**src/rtl/instr_fetch_unit.sv**
```systemverilog
// Instruction fetch unit: fetches words from imem over req/ack, buffers them in a small FIFO
// for decode, and restarts fetch on branch/jump redirects from execute.
module instr_fetch_unit #(
    parameter int unsigned     XLEN       = 32,
    parameter logic [XLEN-1:0] RESET_PC   = '0,
    parameter int unsigned     FIFO_DEPTH = 2
) (
    input  logic            clk,
    input  logic            reset,
    output logic            imem_req,
    output logic [XLEN-1:0] imem_addr,
    input  logic            imem_ack,
    input  logic [31:0]     imem_rdata,
    input  logic            redirect,
    input  logic [XLEN-1:0] redirect_pc,
    output logic            inst_valid,
    input  logic            inst_ready,
    output logic [31:0]     inst,
    output logic [XLEN-1:0] inst_pc,
    output logic [6:0]      opcode
);
    localparam int unsigned PW      = (FIFO_DEPTH > 1) ? $clog2(FIFO_DEPTH) : 1;
    localparam int unsigned CW      = PW + 1;
    localparam logic [31:0] NOP     = 32'h0000_0013;
    localparam logic [CW-1:0] DEPTH_C = CW'(FIFO_DEPTH);

    typedef enum logic [1:0] {S_IDLE, S_REQ, S_KILL} state_t;

    state_t          state, state_next;
    logic [XLEN-1:0] pc, pc_next, kill_addr;
    logic [31:0]     data_mem [FIFO_DEPTH];
    logic [XLEN-1:0] pc_mem   [FIFO_DEPTH];
    logic [PW-1:0]   wr_ptr, rd_ptr;
    logic [CW-1:0]   count, count_after_push;
    logic            push, pop;
    logic [XLEN-1:0] redirect_aligned;

    assign redirect_aligned = redirect_pc & ~XLEN'(3);
    assign inst_valid       = (count != '0);
    assign pop              = inst_valid && inst_ready && !redirect;
    assign count_after_push = count + CW'(1) - CW'(pop);

    assign inst      = inst_valid ? data_mem[rd_ptr] : NOP;
    assign inst_pc   = inst_valid ? pc_mem[rd_ptr] : RESET_PC;
    assign opcode    = inst[6:0];
    assign imem_req  = (state != S_IDLE);
    // A killed request keeps presenting the address it was issued with until imem acks.
    assign imem_addr = (state == S_KILL) ? kill_addr : pc;

    always_comb begin
        state_next = state;
        pc_next    = pc;
        push       = 1'b0;
        case (state)
            S_IDLE: begin
                if (redirect) begin
                    pc_next    = redirect_aligned;
                    state_next = S_REQ;
                end else if (count < DEPTH_C) begin
                    state_next = S_REQ;
                end
            end
            S_REQ: begin
                if (redirect) begin
                    pc_next    = redirect_aligned;
                    state_next = imem_ack ? S_IDLE : S_KILL;
                end else if (imem_ack) begin
                    push       = 1'b1;
                    pc_next    = pc + XLEN'(4);
                    state_next = (count_after_push < DEPTH_C) ? S_REQ : S_IDLE;
                end
            end
            S_KILL: begin
                if (redirect) begin
                    pc_next = redirect_aligned;
                end
                if (imem_ack) begin
                    state_next = S_IDLE;
                end
            end
            default: state_next = S_IDLE;
        endcase
    end

    always_ff @(posedge clk or posedge reset) begin
        if (reset) begin
            state     <= S_IDLE;
            pc        <= RESET_PC;
            kill_addr <= RESET_PC;
            wr_ptr    <= '0;
            rd_ptr    <= '0;
            count     <= '0;
        end else begin
            state <= state_next;
            pc    <= pc_next;
            if (state == S_REQ && redirect && !imem_ack) begin
                kill_addr <= pc;
            end
            // Redirect wins over any push or pop in the same cycle.
            if (redirect) begin
                wr_ptr <= '0;
                rd_ptr <= '0;
                count  <= '0;
            end else begin
                if (push) begin
                    wr_ptr <= wr_ptr + PW'(1);
                end
                if (pop) begin
                    rd_ptr <= rd_ptr + PW'(1);
                end
                count <= count + CW'(push) - CW'(pop);
            end
        end
    end

    always_ff @(posedge clk) begin
        if (push) begin
            data_mem[wr_ptr] <= imem_rdata;
            pc_mem[wr_ptr]   <= pc;
        end
    end
endmodule

```
**config.mk**
```make
export PLATFORM = ihp-sg13g2
export DESIGN_NAME = instr_fetch_unit
export DESIGN_NICKNAME = d
export VERILOG_FILES = /design/src/rtl/instr_fetch_unit.sv
export SDC_FILE = /design/constraint.sdc
export NUM_CORES = 1
export LEC_CHECK = 0
export BUFFER_PORTS_ARGS = -buffer_cell sg13g2_buf_1
export CORE_MARGIN = 20
export CORE_UTILIZATION = 40
export DETAILED_ROUTE_END_ITERATION = 10
export SLEW_MARGIN = 15
export SYNTH_ARGS = -nofsm -noshare
export SYNTH_HDL_FRONTEND = slang
export SYNTH_SLANG_ARGS = --single-unit
```
**constraint.sdc**
```tcl
create_clock -name clk -period 1.98 [get_ports clk]
set_clock_uncertainty 0.05 [all_clocks]
set_input_delay 0.099 -clock clk [delete_from_list [all_inputs] [get_ports clk]]
set_output_delay 0.099 -clock clk [all_outputs]
set_load 0.05 [all_outputs]
```
==> results.ini, run 1 <==
[clock_network]
root_buffer=buf_8
cts_tree=built
cts_resized=0
clk_pin_slew_ps=30
cts.sinks=190
numCtsBuffers=49
clock_latency_ps=370
cts_max_level=5
cts_setup_buffers=0
cts.path.max_buffers=3

[synthesis]
ys_warn_count=1
syn_inst=920
synth_xor_area_share_pct=0.246
synth_comb_area_leader=multiplexers
synth_mux_area_share_pct=17.4
syn_area_per_cell_um2=19.2
ys_seq_elements=190
synthSimpleGateAreaFrac_pct=13.9
synth_compound_gate_area_share_pct=8.60
syn_area_um2=17700
yosysSeqAreaShare_pct=52.6
synth_cell_type_count=34

[worst_setup_path]
path_buf_inv=3
crit_path_cell_trace=nor2_1 -> buf_8 -> buf_1 -> a21oi_1 -> buf_1
cpPeakStageDelay_ps=380
worst-setup-path-type=flip-flop to output pin
cp-start-kind=flip-flop
crit_slowest_cell=nor2_1
cp.required_ps=1830
cpLargestDelayFamily=buffers and inverters
cpMostUsedCell=buf_1
crit_arrival_ps=1650
critPathMaxFanout=8
end_kind=output pin

[sta]
finalHoldViolCount=0
period_minus_slack_ps=1800
max_freq_mhz=557
tns_ps=0
slew_headroom_pct=82.2
drv_fanout=1
finalSetupViolCount=0
max_slew.worst_pin.slew_ps=447
post-route-period-util_pct=90.7
drv_slew=0
rsz0062_at_grt=false

[finish]
layout_commonest_cell=buf_1
most-common-layout-cells=buf_1 (272), dfrbpq_1 (190), mux2_1 (165)
drive_above_1_share_pct=5.49
nets=1416
n_fill_cell=2355
final-instance-count-excl-fill=1347
diodes=0
synthToLayoutAreaGrowth_pct=25.5

[pwr]
p_int_uw=11200
swShare_pct=24.1
powerDensity_nw_per_um2=664
power_frac_seq_pct=54.5
p_switching_uw=3560
p_leak_uw=1.44
power.share.combinational_pct=21.2
p_clk_share_pct=24.3
ir_worst_vdd_mv=10.3

[die]
coreArea_um2=42800
die-area_um2=62600
rows=54
pin_count=174
die_w_um=250
start_util_pct=41.3
dieHeight_um=250
taps=0

[routing]
wl_per_cell_um=26.5
drt-total-wl_um=35800
first_pass_iters=4
drc=0
ant_nets=0
vias_per_cell=5.61
num_vias=7551
drtIter0Drc=394

[flow_run]
maxCapViolations=0

[place]
dpl.hpwl_um=27600
io_buffers=167
gp_congestion=0.520
placedCellCount=1231

[status]
violations=max-fanout violations
status=complete, but fails checks

[grt]
grt_pass1_wl_um=55500
grt_antenna_before_repair=0
grt_max_degree=17
grt_pass1_vias=8160
grt_usage_pct=7.65
gr-total-overflow=0

[min_path]
hp-class=primary input to asynchronous set/reset pin

## state kept, by name, indices dropped and copies added (netlist names)
| name | flops |
|---|---|
| wr_ptr | 1 |
| kill_addr | 30 |
| pc | 30 |
| data_mem | 64 |
| state | 2 |
| pc_mem | 60 |
| rd_ptr | 1 |
| count | 2 |
## power by group through the flow
| stage | registers, µW | logic [µW] | clock network (µW) |
|---|---|---|---|
| 5_1_grt | 8190 | 3450 | 3800 |
| 4_1_cts | 8060 | 3160 | 3640 |
| 6_report | 8040 | 3130 | 3580 |
| 3_5_place_dp | 8100 | 3050 | 0 |
| 2_1_floorplan | 7810 | 2670 | 0 |
| 3_3_place_gp | 8060 | 3010 | 0 |
## final timing paths
check / start / to / slack (ps) / cells past startpoint
max reg2reg: pc[2]$_DFFE_PP0P_ / pc[24]$_DFFE_PP0P_ / 280 / 6
min: reset / kill_addr[21]$_DFFE_PP0P_ / 40 / 2
min in group clk: redirect / count[0]$_DFF_PP0_ / 70 / 3
min reg2reg: pc_mem[1][15]$_DFFE_PP_ / pc_mem[1][15]$_DFFE_PP_ / 230 / 2
max in group asynchronous: reset / pc[23]$_DFFE_PP0P_ / 1310 / 4
max: count[1]$_DFF_PP0_ / inst_pc[11] / 180 / 5
## synthesized netlist by cell type
| master | n | area share (%) |
|---|---|---|
| dfrbpq_1 | 190 | 53 |
| mux2_1 | 165 | 17 |
| nand2_1 | 96 | 3.9 |
| a21oi_1 | 76 | 3.9 |
| nand2b_1 | 67 | 3.4 |
| buf_1 | 60 | 2.5 |
| o21ai_1 | 53 | 2.7 |
| nand3_1 | 22 | 1.1 |
| nor2_1 | 22 | 0.90 |
| inv_1 | 20 | 0.62 |
| buf_8 | 16 | 2.1 |
| buf_2 | 14 | 0.72 |
| nor3_1 | 14 | 0.72 |
| buf_4 | 12 | 0.99 |
| a22oi_1 | 11 | 0.67 |
| nand4_1 | 11 | 0.68 |
| a21o_1 | 9 | 0.65 |
| and3_1 | 9 | 0.65 |
| a221oi_1 | 8 | 0.66 |
| and2_1 | 8 | 0.41 |
| nor4_1 | 6 | 0.37 |
| mux2_2 | 4 | 0.45 |
| nand3b_1 | 4 | 0.29 |
| nor2b_1 | 4 | 0.21 |
| nor4_2 | 4 | 0.49 |
| xor2_1 | 3 | 0.25 |
| and4_1 | 2 | 0.16 |
| or2_1 | 2 | 0.10 |
| or3_1 | 2 | 0.14 |
| or4_1 | 2 | 0.16 |
| buf_16 | 1 | 0.26 |
| nor3_2 | 1 | 0.092 |
| tiehi | 1 | 0.041 |
| tielo | 1 | 0.041 |
## worst register-to-register path: stages (launching register included)
cell and delay [ps]:
dfrbpq_1 280, nand3_1 230, buf_1 160, nor4_2 310
nand4_1 240, and2_1 140, a221oi_1 150
## layout make-up
class,count,area [µm²],area share [%]
Tie cell,128,929,4.19
Multi-Input combinational cell,605,7090,32.0
Clock buffer,49,1500,6.78
Timing Repair Buffer,353,3240,14.6
Clock inverter,2,10.9,0.0490
Inverter,20,109,0.490
Sequential cell,190,9310,41.9
## cells by family (layout without fill, tap and decap cells)
group | Yosys count | after routing
buffers and inverters | 123 | 424
DFF | 190 | 190
and+or+nand+nor | 276 | 276
xor gates and xnor gates | 3 | 3
other | 2 | 128
muxes | 169 | 169
AOI/OAI and AO/OA | 157 | 157
## routing by layer
metal | routed length (µm) | GRT usage [%] | up-vias | part of all wire, %
Metal5 | 0 | 0 | - | 0
Metal4 | 666 | 0 | 0 | 1.9
Metal3 | 16100 | 12.5 | 130 | 45
Metal2 | 18900 | 18.8 | 3377 | 53
Metal1 | - | - | 4044 | -
## stage by stage
stage               utilization [%]  total power, µW  worst slack [ps]  hold WS, ps  area, µm²
floorplan                         -            10500               469          178      18600
global placement               45.8            11100               325          221      19600
detailed placement             45.8            11100               300          226      19600
CTS                            51.8            14900               136         26.0      22200
global route                   51.8            15400              13.2         37.7      22200
finish                         51.8            14700               184         37.9      22200
## timing repair
item                       4_1_cts  5_1_grt
setup endpoints to repair        0        0
hold buffers                    65        0
hold endpoints to repair        96        0
Power figures use the tool's default switching activity.
==> inputs of run 2 (changes only) <==
Settings changed: RECOVER_POWER from default to 50.
==> results.ini, run 2 (synthesized netlist as in run 1, its figures left out) <==
[die]
start_util_pct=41.3  ; unchanged
die-area_um2=62600  ; unchanged
pin_count=174  ; unchanged
dieHeight_um=250  ; unchanged
die_w_um=250  ; unchanged
taps=0  ; unchanged
coreArea_um2=42800  ; unchanged
rows=54  ; unchanged

[clock_network]
cts_max_level=5  ; unchanged
cts.sinks=190  ; unchanged
cts_tree=built  ; unchanged
numCtsBuffers=49  ; unchanged
cts.path.max_buffers=3  ; unchanged
root_buffer=buf_8  ; unchanged
clock_latency_ps=370  ; about the same
clk_pin_slew_ps=30  ; about the same

[worst_setup_path]
crit-reg2reg-launch=pc[2]$_DFFE_PP0P_  ; unchanged
reg2reg_to=pc[24]$_DFFE_PP0P_  ; unchanged
cp-start-kind=flip-flop  ; unchanged
cp.required_ps=1830  ; about the same
critPathMaxFanout=8  ; unchanged
end_kind=output pin  ; unchanged
reg2reg_slack_ps=270  ; was 280 ps
crit_arrival_ps=1650  ; about the same
ff2ff_path_depth=6  ; unchanged
worst-setup-path-type=flip-flop to output pin  ; unchanged

[sta]
post-route-period-util_pct=91.1  ; was 90.7%
slew_headroom_pct=81.8  ; was 82.2%
hold_ws_ps=38.3  ; was 37.9 ps
max_freq_mhz=554  ; was 557 MHz
drv_fanout=1  ; unchanged
layout_setup_ws_ps=176  ; was 184 ps
finalSetupViolCount=0  ; unchanged
finalHoldViolCount=0  ; unchanged
rsz0062_at_grt=false  ; unchanged
drv_slew=0  ; unchanged
period_minus_slack_ps=1800  ; about the same
max_slew.worst_pin.slew_ps=455  ; was 447 ps
tns_ps=0  ; unchanged

[pwr]
p_switching_uw=3560  ; about the same
p_int_uw=11200  ; about the same
swShare_pct=24.2  ; was 24.1%
p_leak_uw=1.44  ; about the same
p_clk_share_pct=24.3  ; about the same
powerDensity_nw_per_um2=665  ; was 664 nW/µm²
power_frac_seq_pct=54.5  ; about the same
ir_worst_vdd_mv=10.3  ; about the same
power.share.combinational_pct=21.2  ; about the same

[grt]
grt_pass1_wl_um=55500  ; unchanged
grt_usage_pct=7.65  ; unchanged
gr-total-overflow=0  ; unchanged
grt_antenna_before_repair=0  ; unchanged
grt_pass1_vias=8160  ; unchanged
grt_max_degree=17  ; unchanged

[routing]
vias_per_cell=5.60  ; was 5.61
ant_nets=0  ; unchanged
drtIter0Drc=385  ; was 394
num_vias=7542  ; was 7551
drc=0  ; unchanged
wl_per_cell_um=26.6  ; was 26.5 µm
drt-total-wl_um=35800  ; about the same
first_pass_iters=4  ; unchanged

[finish]
final_util_pct=51.8  ; about the same
layout_commonest_cell=buf_1  ; unchanged
diodes=0  ; unchanged
regMostFlops=data_mem  ; unchanged
nets=1416  ; unchanged
synthToLayoutAreaGrowth_pct=25.3  ; was 25.5%
largest_reg_flops=64  ; unchanged
n_fill_cell=2362  ; was 2355
most-common-layout-cells=buf_1 (276), dfrbpq_1 (190), mux2_1 (165)  ; was buf_1 (272), dfrbpq_1 (190), mux2_1 (165)
largest_registers=data_mem: 64 flops, pc_mem: 60 flops  ; unchanged
drive_above_1_share_pct=5.12  ; was 5.49%

[flow_run]
maxCapViolations=0  ; unchanged

[place]
gp_congestion=0.520  ; unchanged
io_buffers=167  ; unchanged
dp_slack_ps=300  ; unchanged
dpl.hpwl_um=27600  ; unchanged

[status]
status=complete, but fails checks  ; unchanged
violations=max-fanout violations  ; unchanged

[min_path]
hp-class=primary input to asynchronous set/reset pin  ; unchanged

## run 2: changes by cell type in the layout (fill, tap and decap cells not counted)
cell / change
nor4_1: +1
buf_2: -3
buf_1: +4
buf_8: -1
nor4_2: -1
## run 2: worst max-delay path, cell delays in order (launching register included)
cell and delay (ps):
dfrbpq_1 230, nor2_1 380, buf_8 190, buf_1 180
a21oi_1 100, buf_1 200
## run 2: metal layers
metal	vias up	global-route usage, %	wire length [µm]
Metal3	133	12.5	16100
Metal4	0	0	595
Metal1	4044	-	-
Metal5	-	0	0
Metal2	3365	18.8	19100
## run 2: worst max-delay path by stage
stage,from,slack [ps],cells after the start,to
2_1_floorplan,reset,470,1,count[0]$_DFF_PP0_
3_3_place_gp,pc[2]$_DFFE_PP0P_,320,6,pc[28]$_DFFE_PP0P_
3_5_place_dp,pc[2]$_DFFE_PP0P_,300,6,pc[28]$_DFFE_PP0P_
4_1_cts,count[1]$_DFF_PP0_,140,5,inst_pc[11]
5_1_grt,count[1]$_DFF_PP0_,10,5,inst_pc[11]
6_report,count[1]$_DFF_PP0_,180,5,inst_pc[11]
## run 2: final cells by class
cell class	instances	area (µm²)	area share (%)
Timing Repair Buffer	353	3220	14.5
Clock buffer	49	1500	6.79
Sequential cell	190	9310	42.0
Multi-Input combinational cell	605	7080	31.9
Inverter	20	109	0.491
Clock inverter	2	10.9	0.0491
Tie cell	128	929	4.19
## run 2: power by group through the flow
stage | combinational, µW | sequential (µW) | clock (µW)
after floorplan | 2670 | 7810 | 0
after global placement | 3010 | 8060 | 0
after detailed placement | 3050 | 8100 | 0
after CTS | 3160 | 8060 | 3640
after global routing | 3440 | 8190 | 3800
final | 3130 | 8040 | 3580
## run 2: what timing repair did
item | in CTS | in global routing
hold buffers | 65 | 0
setup buffers | 0 | 0
gates resized for setup | 0 | 0
hold endpoints to repair | 96 | 0
setup endpoints to repair | 0 | 0
## run 2: through the flow
stage / instance area, µm² / std cells / total power, µW
global route: 22200 / 1347 / 15400
floorplan: 18600 / 1046 / 10500
global placement: 19600 / 1231 / 11100
finish: 22200 / 1347 / 14700
CTS: 22200 / 1347 / 14900
detailed placement: 19600 / 1231 / 11100
